==> config.mk <==
export PLATFORM = ihp-sg13g2
export DESIGN_NAME = can_frame_tx
export DESIGN_NICKNAME = d
export VERILOG_FILES = /design/src/rtl/can_pkg.sv /design/src/rtl/can_crc15.sv /design/src/rtl/can_frame_tx.sv
export SDC_FILE = /design/constraint.sdc
export NUM_CORES = 1
export LEC_CHECK = 0
export BUFFER_PORTS_ARGS = -buffer_cell sg13g2_buf_4
export CAP_MARGIN = 20
export CORE_MARGIN = 20
export CORE_UTILIZATION = 45
export DETAILED_ROUTE_END_ITERATION = 8
export SYNTH_ARGS = -nofsm -noshare
export SYNTH_HDL_FRONTEND = slang
export SYNTH_SLANG_ARGS = --single-unit
==> constraint.sdc <==
create_clock -name CLK -period 4.2 [get_ports CLK]
set_input_delay 0.21 -clock CLK [delete_from_list [all_inputs] [get_ports CLK]]
set_output_delay 0.21 -clock CLK [all_outputs]
set_load 0.1 [all_outputs]
==> src/rtl/can_pkg.sv <==
// Shared types and constants for the CAN 2.0A frame transmitter.
package can_pkg;

  typedef enum logic [3:0] {
    ST_IDLE,
    ST_WAIT_BUS,
    ST_SOF,
    ST_ARB,
    ST_CTRL,
    ST_DATA,
    ST_CRC,
    ST_CRC_DEL,
    ST_ACK_SLOT,
    ST_ACK_DEL,
    ST_EOF,
    ST_IFS
  } can_state_e;

  localparam logic [14:0] CRC_POLY = 15'h4599;

  localparam int ID_BITS   = 11;
  localparam int DLC_BITS  = 4;
  localparam int CRC_BITS  = 15;
  localparam int EOF_BITS  = 7;
  localparam int IFS_BITS  = 3;
  localparam int IDLE_BITS = 11;
  localparam int ARB_BITS  = ID_BITS + 1;
  localparam int CTRL_BITS = DLC_BITS + 2;
  // id, rtr, ide, r0, dlc, payload: everything serialised ahead of the CRC
  localparam int SH_W      = ARB_BITS + CTRL_BITS + 64;

  function automatic logic [6:0] data_bits(input logic rtr, input logic [3:0] dlc);
    if (rtr)          return 7'd0;
    if (dlc > 4'd8)   return 7'd64;
    return {dlc, 3'b000};
  endfunction

endpackage

==> src/rtl/can_crc15.sv <==
// Serial CRC-15 (CAN polynomial), one bit per shift enable, MSB-first feedback.
module can_crc15
  import can_pkg::*;
(
  input  logic        CLK,
  input  logic        clear,
  input  logic        shift_en,
  input  logic        bit_in,
  output logic [14:0] crc
);

  logic fb;
  assign fb = bit_in ^ crc[14];

  always_ff @(posedge CLK) begin
    if (clear)
      crc <= '0;
    else if (shift_en)
      crc <= {crc[13:0], 1'b0} ^ (fb ? CRC_POLY : 15'h0000);
  end

endmodule

==> src/rtl/can_frame_tx.sv <==
// CAN 2.0A standard frame transmitter: request latch, bit timing, stuffing,
// CRC, arbitration-loss and ACK monitoring on RX.
module can_frame_tx
  import can_pkg::*;
#(
  parameter int BIT_CLKS  = 200,
  parameter int SAMPLE_PT = 140
)
(
  input  logic        CLK,
  input  logic        RST,
  input  logic        tx_valid,
  output logic        tx_ready,
  input  logic [10:0] tx_id,
  input  logic        tx_rtr,
  input  logic [3:0]  tx_dlc,
  input  logic [63:0] tx_data,
  input  logic        RX,
  output logic        TX,
  output logic        busy,
  output logic        done,
  output logic        ack_ok,
  output logic        arb_lost
);

  localparam int TW = $clog2(BIT_CLKS);

  can_state_e      state, state_n;
  logic [TW-1:0]   timer, timer_n;
  logic [6:0]      cnt, cnt_n;
  logic [6:0]      nbits, nbits_n;
  logic [2:0]      run, run_n;
  logic            is_stuff, is_stuff_n;
  logic [3:0]      idle_cnt, idle_n;
  logic [SH_W-1:0] sh, sh_n;
  logic [14:0]     crc_sh, crc_sh_n;
  logic [14:0]     crc;
  logic            tx_n, busy_n, done_n, ready_n, ack_n, arb_n;
  logic            crc_en, crc_bit, crc_clr;

  logic            wrap, sample, accept, in_stuff, bus_idle;
  can_state_e      seq_state;
  logic [6:0]      seq_cnt;
  logic            seq_bit, seq_sh, seq_crc_ld, seq_crc_sh, seq_end;

  assign wrap     = (timer == TW'(BIT_CLKS - 1));
  assign sample   = (timer == TW'(SAMPLE_PT));
  assign accept   = tx_valid & tx_ready;
  assign bus_idle = (idle_cnt == 4'(IDLE_BITS));
  assign in_stuff = state inside {ST_SOF, ST_ARB, ST_CTRL, ST_DATA, ST_CRC};
  assign crc_clr  = RST | accept;

  can_crc15 u_crc (
    .CLK      (CLK),
    .clear    (crc_clr),
    .shift_en (crc_en),
    .bit_in   (crc_bit),
    .crc      (crc)
  );

  // Next regular (non-stuff) bit of the frame following the current one.
  always_comb begin
    seq_state  = state;
    seq_cnt    = cnt + 7'd1;
    seq_bit    = 1'b1;
    seq_sh     = 1'b0;
    seq_crc_ld = 1'b0;
    seq_crc_sh = 1'b0;
    seq_end    = 1'b0;
    unique case (state)
      ST_SOF: begin
        seq_state = ST_ARB;
        seq_cnt   = '0;
        seq_bit   = sh[SH_W-1];
        seq_sh    = 1'b1;
      end
      ST_ARB: begin
        seq_bit = sh[SH_W-1];
        seq_sh  = 1'b1;
        if (cnt == 7'(ARB_BITS - 1)) begin
          seq_state = ST_CTRL;
          seq_cnt   = '0;
        end
      end
      ST_CTRL, ST_DATA: begin
        if ((state == ST_CTRL && cnt == 7'(CTRL_BITS - 1) && nbits == 7'd0) ||
            (state == ST_DATA && cnt == nbits - 7'd1)) begin
          seq_state  = ST_CRC;
          seq_cnt    = '0;
          seq_bit    = crc[14];
          seq_crc_ld = 1'b1;
        end else begin
          seq_bit = sh[SH_W-1];
          seq_sh  = 1'b1;
          if (state == ST_CTRL && cnt == 7'(CTRL_BITS - 1)) begin
            seq_state = ST_DATA;
            seq_cnt   = '0;
          end
        end
      end
      ST_CRC: begin
        if (cnt == 7'(CRC_BITS - 1)) begin
          seq_state = ST_CRC_DEL;
          seq_cnt   = '0;
        end else begin
          seq_bit    = crc_sh[14];
          seq_crc_sh = 1'b1;
        end
      end
      ST_CRC_DEL:  seq_state = ST_ACK_SLOT;
      ST_ACK_SLOT: seq_state = ST_ACK_DEL;
      ST_ACK_DEL: begin
        seq_state = ST_EOF;
        seq_cnt   = '0;
      end
      ST_EOF: begin
        if (cnt == 7'(EOF_BITS - 1)) begin
          seq_state = ST_IFS;
          seq_cnt   = '0;
        end
      end
      ST_IFS: begin
        if (cnt == 7'(IFS_BITS - 1)) begin
          seq_state = ST_IDLE;
          seq_end   = 1'b1;
        end
      end
      default: ;
    endcase
  end

  always_comb begin
    state_n    = state;
    timer_n    = wrap ? '0 : timer + 1'b1;
    cnt_n      = cnt;
    nbits_n    = nbits;
    run_n      = run;
    is_stuff_n = is_stuff;
    sh_n       = sh;
    crc_sh_n   = crc_sh;
    tx_n       = TX;
    done_n     = 1'b0;
    ack_n      = ack_ok;
    arb_n      = arb_lost;
    crc_en     = 1'b0;
    crc_bit    = 1'b0;
    idle_n     = idle_cnt;
    if (sample)
      idle_n = !RX ? 4'd0 : (bus_idle ? idle_cnt : idle_cnt + 4'd1);

    unique case (state)
      ST_IDLE, ST_WAIT_BUS: begin
        tx_n = 1'b1;
        if (state == ST_IDLE && accept) begin
          sh_n    = {tx_id, tx_rtr, 2'b00, tx_dlc, tx_data};
          nbits_n = data_bits(tx_rtr, tx_dlc);
          ack_n   = 1'b0;
          arb_n   = 1'b0;
          state_n = ST_WAIT_BUS;
        end
        // SOF's leading zero leaves a zero-initialised CRC unchanged, so it is not shifted in.
        if ((state == ST_IDLE && accept && bus_idle) ||
            (state == ST_WAIT_BUS && wrap && bus_idle)) begin
          state_n    = ST_SOF;
          timer_n    = '0;
          tx_n       = 1'b0;
          cnt_n      = '0;
          run_n      = 3'd1;
          is_stuff_n = 1'b0;
        end
      end
      default: begin
        if (state == ST_ARB && sample && !is_stuff && TX && !RX) begin
          state_n = ST_IDLE;
          tx_n    = 1'b1;
          done_n  = 1'b1;
          arb_n   = 1'b1;
        end else begin
          if (state == ST_ACK_SLOT && sample)
            ack_n = ~RX;
          if (wrap) begin
            if (in_stuff && run == 3'd5) begin
              tx_n       = ~TX;
              is_stuff_n = 1'b1;
              run_n      = 3'd1;
            end else begin
              state_n    = seq_state;
              cnt_n      = seq_cnt;
              tx_n       = seq_bit;
              is_stuff_n = 1'b0;
              run_n      = (seq_bit == TX) ? run + 3'd1 : 3'd1;
              done_n     = seq_end;
              crc_en     = seq_sh;
              crc_bit    = seq_bit;
              if (seq_sh)     sh_n     = sh << 1;
              if (seq_crc_ld) crc_sh_n = {crc[13:0], 1'b0};
              if (seq_crc_sh) crc_sh_n = crc_sh << 1;
            end
          end
        end
      end
    endcase

    ready_n = (state_n == ST_IDLE);
    busy_n  = !ready_n;
  end

  always_ff @(posedge CLK) begin
    if (RST) begin
      state    <= ST_IDLE;
      timer    <= '0;
      cnt      <= '0;
      nbits    <= '0;
      run      <= '0;
      is_stuff <= 1'b0;
      idle_cnt <= '0;
      sh       <= '0;
      crc_sh   <= '0;
      TX       <= 1'b1;
      tx_ready <= 1'b0;
      busy     <= 1'b0;
      done     <= 1'b0;
      ack_ok   <= 1'b0;
      arb_lost <= 1'b0;
    end else begin
      state    <= state_n;
      timer    <= timer_n;
      cnt      <= cnt_n;
      nbits    <= nbits_n;
      run      <= run_n;
      is_stuff <= is_stuff_n;
      idle_cnt <= idle_n;
      sh       <= sh_n;
      crc_sh   <= crc_sh_n;
      TX       <= tx_n;
      tx_ready <= ready_n;
      busy     <= busy_n;
      done     <= done_n;
      ack_ok   <= ack_n;
      arb_lost <= arb_n;
    end
  end

endmodule

==> impl_metrics.ini, run 1 <==
[status]
outcome = finished with violations
violations = fanout limit

[sta]
skew_ps = 6.70
finalCritPeriodShare_pct = 62.4
maxSlewViolCount = 0
rsz0062_at_grt = false
fmax_ghz = 0.381
min_period_ps = 2620
setup_viol_count_final = 0
relSlewSlack_pct = 81.9
hold_violations = 0
worst_slew_pin_slew_ps = 454
fanout_violations = 1
tns_ps = 0

[power_and_ir_drop]
total_power_mw = 3.84
p_leak_nw = 999
p_per_area_nw_per_um2 = 199
ir_drop_mv = 2.21

[clock_tree]
cts_buffers = 49
clk_pin_slew_ps = 30
clockBufferDepth = 3
clock_latency_ps = 370
cts_tree = done
root_buffer = buf_8
h-tree-depth = 5
cts.repair.resized = 0
numClockSinks = 148

[routing]
num_vias = 7541
via_per_inst = 5.89
final_antenna_net_count = 0
dr.first_iter.drc_count = 467
drc = 0
finalWirelength_um = 30200
wl_per_cell_um = 23.6
drt_pass1_iterations = 4

[cells_and_area]
utilization_pct = 57.4
diodes = 0
multi_input_area_um2 = 7190
drive_gt1_share_pct = 11.7
seq_area_um2 = 7250
area_growth_syn_to_layout_pct = 24.1
num-nets-final = 1355
finalInstanceArea_um2 = 19300
nFillCells = 1867

[logic_synthesis]
synth_common_cells = dfrbpq_1, nor2_1, and2_1
netlist_area_um2 = 15500
yosysTopAreaCell = dfrbpq_1
synth_seq_cells = 148
synth.top_cells.by_area = dfrbpq_1, a221oi_1, and2_1, nor2_1, nor3_1
ys.flop_type = dfrbpq_1
ys.warnings.count = 1
yosys.area.top_type_share_pct = 46.7
synth.distinct_cells = 41
yosysSeqAreaShare_pct = 46.7
synth.most_common_cell = dfrbpq_1
syn_avg_cell_area_um2 = 16.0
syn-instance-count = 973

[place]
routabilityCongestion = 0.523
place_area_um2 = 17700
io_buffers = 89
place_hpwl_um = 22900

[critical_path]
worstPathArrival_ps = 2850
cp-start-kind = register
cp-end-kind = register
crit_top_cell = buf_1
crit_required_ps = 4430
critPathTopFamily = buffers and inverters
critPathKind = register to register
crit_slowest_cell = a22oi_1
path_cells = nor4_2 -> and4_1 -> a221oi_1 -> a21o_1 -> a22oi_1 -> buf_1 -> buf_1 -> buf_1 -> buf_1 -> a221oi_1 -> nor3_1
cp_slowest_stage_delay_ps = 320
cp_num_buf_inv = 4
crit_fanout = 8

[floorplanning]
die_w_um = 226
io_pins = 90
num_tap_cells = 0
rows = 48
die_area_um2 = 51000
initial_core_util_pct = 46.2
core_area_um2 = 33600
die_h_um = 226

[grt]
grt_usage_pct = 7.96
antenna_found_initial = 0
grt_pass1_wl_um = 48800
gr-total-overflow = 0
grt_max_degree = 17
grt_pass1_vias = 7805

[min_path]
hold_path_class = input pin to register

[job]
drv_cap = 0
routing by layer:
| layer | routed length (um) | part of all wire [%] | track usage [%] |
|---|---|---|---|
| Metal2 | 15900 | 53 | 19.4 |
| Metal3 | 13400 | 44 | 12.8 |
| Metal4 | 877 | 2.9 | 0.378 |
| Metal5 | 0 | 0 | 0 |
cells by family (layout without fill, tap and decap cells):
| family | count (synthesis) | count (layout) | share of synthesized area, % |
|---|---|---|---|
| other | 1 | 148 | 0.0467 |
| XOR/XNOR | 16 | 16 | 1.49 |
| AO/OA/AOI/OAI | 169 | 169 | 13.2 |
| multiplexers | 31 | 31 | 3.63 |
| flip-flops | 148 | 148 | 46.7 |
| AND/OR/NAND/NOR | 492 | 492 | 27.9 |
| buffers and inverters | 116 | 277 | 7.03 |
cell type report:
| cell class | instances | area share (%) |
|---|---|---|
| Clock buffer | 49 | 7.80 |
| Clock inverter | 12 | 0.339 |
| Inverter | 17 | 0.499 |
| Multi-Input combinational cell | 708 | 37.3 |
| Sequential cell | 148 | 37.6 |
| Tie cell | 148 | 5.57 |
| Timing Repair Buffer | 199 | 10.9 |
tightest hold or removal path, stage by stage:
cell	delay [ps]
buf_4	60
nand2_1	30
a21oi_1	50
sequential cells by signal, summed over array words and instances, names as in the netlist, 3 cells and up:
register   count
cnt            7
u_crc.crc     15
nbits          4
run            3
idle_cnt       4
timer          8
sh            82
state          4
crc_sh        14
through the flow:
| stage | cells | hold WS (ps) | setup slack (ps) |
|---|---|---|---|
| after floorplan | 1120 | 274 | 2430 |
| after global placement | 1219 | 283 | 1730 |
| after detailed placement | 1219 | 295 | 1640 |
| after CTS | 1281 | 6.06 | 1610 |
| after global routing | 1281 | 6.59 | 1310 |
| final | 1281 | 30.5 | 1580 |
timing repair:
item / CTS / global route
endpoints found under the hold margin: 1 / 0
hold buffers: 1 / 0
setup buffers: 0 / 0
endpoints found under the setup margin: 0 / 0
layout by cell type, fill, tap and decap left out, drive strengths merged, types with 3 or more instances in the layout:
cell type and n:
buf 247, dfrbpq 148, tiehi 148, nor2 128, and2 105, nor3 100
a221oi 88, nand2 56, a21oi 47, mux2 31, inv 29, nand3 25
o21ai 21, nand4 16, nor4 11, or4 11, nand2b 10, nor2b 9
xnor2 8, xor2 8, nand3b 7, a22oi 7, or2 6, a21o 6
and3 4, and4 3
power breakdown:
| group | internal (mW) | switching (mW) |
|---|---|---|
| clock network | 1.14 | 0.502 |
| logic | 0.0855 | 0.105 |
| registers | 1.99 | 0.0204 |
final timing paths:
kind                            startpoint      to  slack (ps)  cells past startpoint
worst max-delay path                cnt[3]   sh[6]        1580                     11
worst min-delay path            tx_data[0]   sh[0]          30                      3
worst max register to register      cnt[3]   sh[6]        1580                     11
worst min register to register      sh[67]  sh[68]         300                      2
Note: power is estimated with default switching activity, not from simulation.
==> run 2: changes to the inputs <==
- clock period: 4.2 -> 2.7 ns (I/O delays scaled with it)
==> run 2 against run 1 <==
The run still ends with fanout limit unresolved. Design area rose by 6.7%. Non-clock buffer count rose by 80. Hold slack got worse by 6.8 ps. Cell count grew 6.2%. Clock-buffer cell count stayed put. Global-route usage grew 0.29 points. Sequential power up 56%. Wire length is 3.9% higher. Die area stayed put. Sequential cell count unchanged. Power rose by 58%. Via count increased by 3.6%.
==> impl_metrics.ini, run 2 (same netlist as run 1, synthesis figures left out) <==
[status]
outcome = finished with violations
violations = fanout limit

[routing]
drc = 0
wl_per_cell_um = 23.0
final_antenna_net_count = 0
drt_pass1_iterations = 5
num_vias = 7814
finalWirelength_um = 31400
dr.first_iter.drc_count = 397
via_per_inst = 5.74

[sta]
hold_violations = 0
maxSlewViolCount = 0
holdWs_ps = 23.7
finalCritPeriodShare_pct = 86.9
worst_slew_pin_slew_ps = 502
relSlewSlack_pct = 80.0
skew_ps = 6.52
setup_viol_count_final = 0
rsz0062_at_grt = false
min_period_ps = 2350
tns_ps = 0
fmax_ghz = 0.426
fanout_violations = 1

[floorplanning]
core_area_um2 = 33600
initial_core_util_pct = 46.2
num_tap_cells = 0
die_h_um = 226
io_pins = 90
die_w_um = 226
die_area_um2 = 51000
rows = 48

[grt]
use_metal2_pct = 20.7
metal4_usage_pct = 0.386
gr-total-overflow = 0
top_usage_layer = Metal2
grt_max_degree = 17
grt_pass1_vias = 8122
antenna_found_initial = 0
grt_pass1_wl_um = 50600
grt_usage_pct = 8.25
grtUsagemetal3_pct = 12.9

[clock_tree]
clk_pin_slew_ps = 30
cts.repair.resized = 0
numClockSinks = 148
clockBufferDepth = 3
clock_latency_ps = 370
postCtsSetupRepairBufs = 0
cts_buffers = 49
cts_tree = done
root_buffer = buf_8
h-tree-depth = 5

[cells_and_area]
layout_common_cells = dfrbpq_1, tiehi, nor2_1
area_growth_syn_to_layout_pct = 32.4
utilization_pct = 61.2
finalInstanceArea_um2 = 20600
nFillCells = 1746
largest_reg_flops = 82
drive_gt1_share_pct = 11.5
regMostFlops = sh
diodes = 0
num-nets-final = 1435
top_regs = sh: 82 flops, u_crc.crc: 15 flops, crc_sh: 14 flops

[job]
drv_cap = 0

[place]
place_hpwl_um = 23300
routabilityCongestion = 0.527
io_buffers = 89
place_area_um2 = 17800

[critical_path]
critPathKind = register to register
cp-start-kind = register
crit_required_ps = 2930
crit_fanout = 8
cp-end-kind = register
worstPathArrival_ps = 2580
r2r_cells = 11

[min_path]
hold_path_class = input pin to register
hold_depth = 3

[power_and_ir_drop]
p_leak_nw = 951
total_power_mw = 6.06
ir_drop_mv = 9.29
p_per_area_nw_per_um2 = 295
run 2: cell types whose count changed in the layout (fill, tap and decap cells not counted), sizes merged:
cell         previous run  this run
buf                   247       255
dlygate4sd3             1        73
run 2: cell type report:
cell class                      count  area (um2)  share of cell area [%]
Clock buffer                       49        1500                    7.31
Clock inverter                     12        65.3                   0.318
Inverter                           17        96.2                   0.468
Multi-Input combinational cell    708        7190                    35.0
Sequential cell                   148        7250                    35.3
Tie cell                          148        1070                    5.22
Timing Repair Buffer              279        3390                    16.5
run 2: stage by stage:
step                setup WS [ps]  std cells
floorplan                     934       1120
finish                        354       1361
CTS                           377       1360
global route                  137       1361
global placement              440       1227
detailed placement            404       1227
run 2: path summary, 6_finish.rpt:
| kind | slack (ps) | from | to |
|---|---|---|---|
| worst min register to register | 290 | sh[68] | sh[69] |
| worst max register to register | 350 | cnt[3] | sh[78] |
| worst min-delay path | 20 | tx_data[33] | sh[33] |
| worst max-delay path | 350 | cnt[3] | sh[78] |
run 2: what timing repair did:
item	in CTS	in global routing
setup endpoints to repair	0	0
hold buffers	72	1
endpoints found under the hold margin	76	1
run 2: layer usage:
metal | share of wire, % | wire length (um) | up-vias
Metal1 | - | - | 4205
Metal2 | 54 | 16900 | 3449
Metal3 | 43 | 13400 | 158
Metal4 | 3.5 | 1090 | 2
Metal5 | 0.019 | 6 | -
run 2: critical path: stages (launching register included):
cell      delay (ps)
dfrbpq_1         240
nor4_2           280
and4_1           300
a221oi_1         130
a21o_1           170
a22oi_1          190
buf_1            220
buf_1            170
buf_1            150
buf_1            170
a221oi_1         100
nor3_1            90
run 2: report_power, final:
part | switching [mW] | internal [mW] | total, mW
clock network | 0.794 | 1.77 | 2.56
registers | 0.0323 | 3.09 | 3.13
logic | 0.176 | 0.194 | 0.371
total | 1.00 | 5.06 | 6.06
==> run 3: changes to the inputs <==
- CORE_UTILIZATION: 45 -> 60
- MAX_ROUTING_LAYER: not set -> Metal4
- PLACE_DENSITY: not set -> 0.83
==> run 3 against run 2 <==
The flow still finishes with violations (fanout limit). Non-clock buffer count is 1 lower. Via count is 8.3% higher. Design area is 0.63% lower. Sequential power hardly changed. Critical endpoint is now sh[21]. Largest power group unchanged. Highest routed layer is now Metal4.
==> impl_metrics.ini, run 3 (same netlist as run 1, synthesis figures left out) <==
[power_and_ir_drop]
power_frac_comb_pct = 6.1
p_sw_share_pct = 16.7
net-switching-power_mw = 1.01
cellInternalPower_mw = 5.04
pwr-share-clk_pct = 42.2
pwr-share-seq_pct = 51.7
ir_drop_mv = 13.6
p_leak_nw = 435
p_per_area_nw_per_um2 = 296

[cells_and_area]
top_regs = sh: 82 flops, u_crc.crc: 15 flops, crc_sh: 14 flops
layout_common_cells = dfrbpq_1, tiehi, nor2_1
largest_reg_flops = 82
utilization_pct = 82.3
finalInstanceArea_um2 = 20400
diodes = 0
drive_gt1_share_pct = 11.8
regMostFlops = sh
nFillCells = 921
area_growth_syn_to_layout_pct = 31.5
num-nets-final = 1434

[routing]
via_per_inst = 6.22
dr.first_iter.drc_count = 680
finalWirelength_um = 34200
wl_per_cell_um = 25.1
drt_pass1_iterations = 5
drc = 0
num_vias = 8459
final_antenna_net_count = 0

[clock_tree]
root_buffer = buf_8
cts_buffers = 49
clock_latency_ps = 370
clockBufferDepth = 3
h-tree-depth = 5
cts_tree = done
clk_pin_slew_ps = 30
numClockSinks = 148

[sta]
setup_viol_count_final = 0
skew_ps = 11.8
holdWs_ps = 11.5
maxSlewViolCount = 0
tns_ps = 0
layout_setup_ws_ps = 198
hold_violations = 0
finalCritPeriodShare_pct = 92.7
fmax_ghz = 0.400
worst_slew_pin_slew_ps = 420
relSlewSlack_pct = 83.2
min_period_ps = 2500
fanout_violations = 1

[status]
violations = fanout limit
outcome = finished with violations

[critical_path]
path_depth = 13
crit_top_cell = buf_1
worstPathArrival_ps = 2760
crit_slowest_cell = dlygate4sd3_1
critPathTopFamily = buffers and inverters
path_cells = buf_1 -> nand2b_1 -> nor4_1 -> nand2_1 -> a21o_1 -> a22oi_1 -> buf_2 -> buf_2 -> buf_1 -> buf_1 -> a221oi_1 -> nor3_1 -> dlygate4sd3_1
cp-start-kind = register
cp-end-kind = register
critPathKind = register to register
crit_required_ps = 2950
crit_fanout = 8
r2r_cells = 13
cp_num_buf_inv = 6
cp_slowest_stage_delay_ps = 400

[floorplanning]
core_area_um2 = 24800
die_h_um = 201
die_w_um = 201
rows = 41
die_area_um2 = 40400
io_pins = 90
num_tap_cells = 0
initial_core_util_pct = 62.5

[grt]
grt_max_degree = 17
antenna_found_initial = 0
grt_pass1_vias = 8043
grt_pass1_wl_um = 52700
gr-total-overflow = 0
grt_usage_pct = 15.5

[place]
routabilityCongestion = 0.665
place_area_um2 = 17700
place_ws_ps = 465
place_hpwl_um = 22700
io_buffers = 89

[job]
drv_cap = 0

[min_path]
hold_depth = 3
hold_path_class = input pin to register
[run 3: layer usage]
metal / GRT usage (%) / vias to the layer above / routed length (um)
Metal1: - / 4213 / -
Metal2: 30.5 / 3866 / 18900
Metal3: 15.5 / 380 / 13200
Metal4: 0.377 / 0 / 2070
Metal5: - / - / 0
[run 3: what timing repair did]
item | in CTS | in global routing
endpoints found under the setup margin | 0 | 1
resized for setup | 0 | 1
setup buffers | 0 | 14
endpoints found under the hold margin | 59 | 6
hold buffers | 58 | 5
[run 3: power groups by stage]
stage          Combinational, mW  Clock (mW)  Sequential [mW]
6_report                   0.371        2.56             3.13
5_1_grt                    0.403        2.68             3.14
4_1_cts                    0.349        2.56             3.13
3_5_place_dp               0.291           0             3.15
3_3_place_gp               0.285           0             3.15
2_1_floorplan              0.166           0             3.15
[run 3: metrics by stage]
step,instances,power [mW]
finish,1360,6.06
global route,1360,6.22
CTS,1341,6.04
detailed placement,1222,3.44
global placement,1222,3.43
floorplan,1120,3.31
[run 3: worst register-to-register path: stages (launching register included)]
cell,delay [ps]
dfrbpq_1,190
buf_1,150
nand2b_1,130
nor4_1,230
nand2_1,150
a21o_1,170
a22oi_1,100
buf_2,140
buf_2,150
buf_1,150
buf_1,190
a221oi_1,110
nor3_1,120
dlygate4sd3_1,400
[run 3: final timing paths]
check | start | to | slack [ps]
max | state[1] | sh[21] | 200
min | tx_id[0] | sh[71] | 10
max reg2reg | state[1] | sh[21] | 200
min reg2reg | u_crc.crc[5] | u_crc.crc[5] | 300
[run 3: final cells by class]
| type | instances | area [um2] | area share, % |
|---|---|---|---|
| flip-flops and latches | 148 | 7250 | 35.5 |
| clock buffers | 49 | 1500 | 7.36 |
| clock inverters | 12 | 65.3 | 0.320 |
| inverters | 17 | 96.2 | 0.470 |
| repair buffers | 278 | 3260 | 15.9 |
| multi-input cells | 708 | 7190 | 35.2 |
| tie cells | 148 | 1070 | 5.26 |
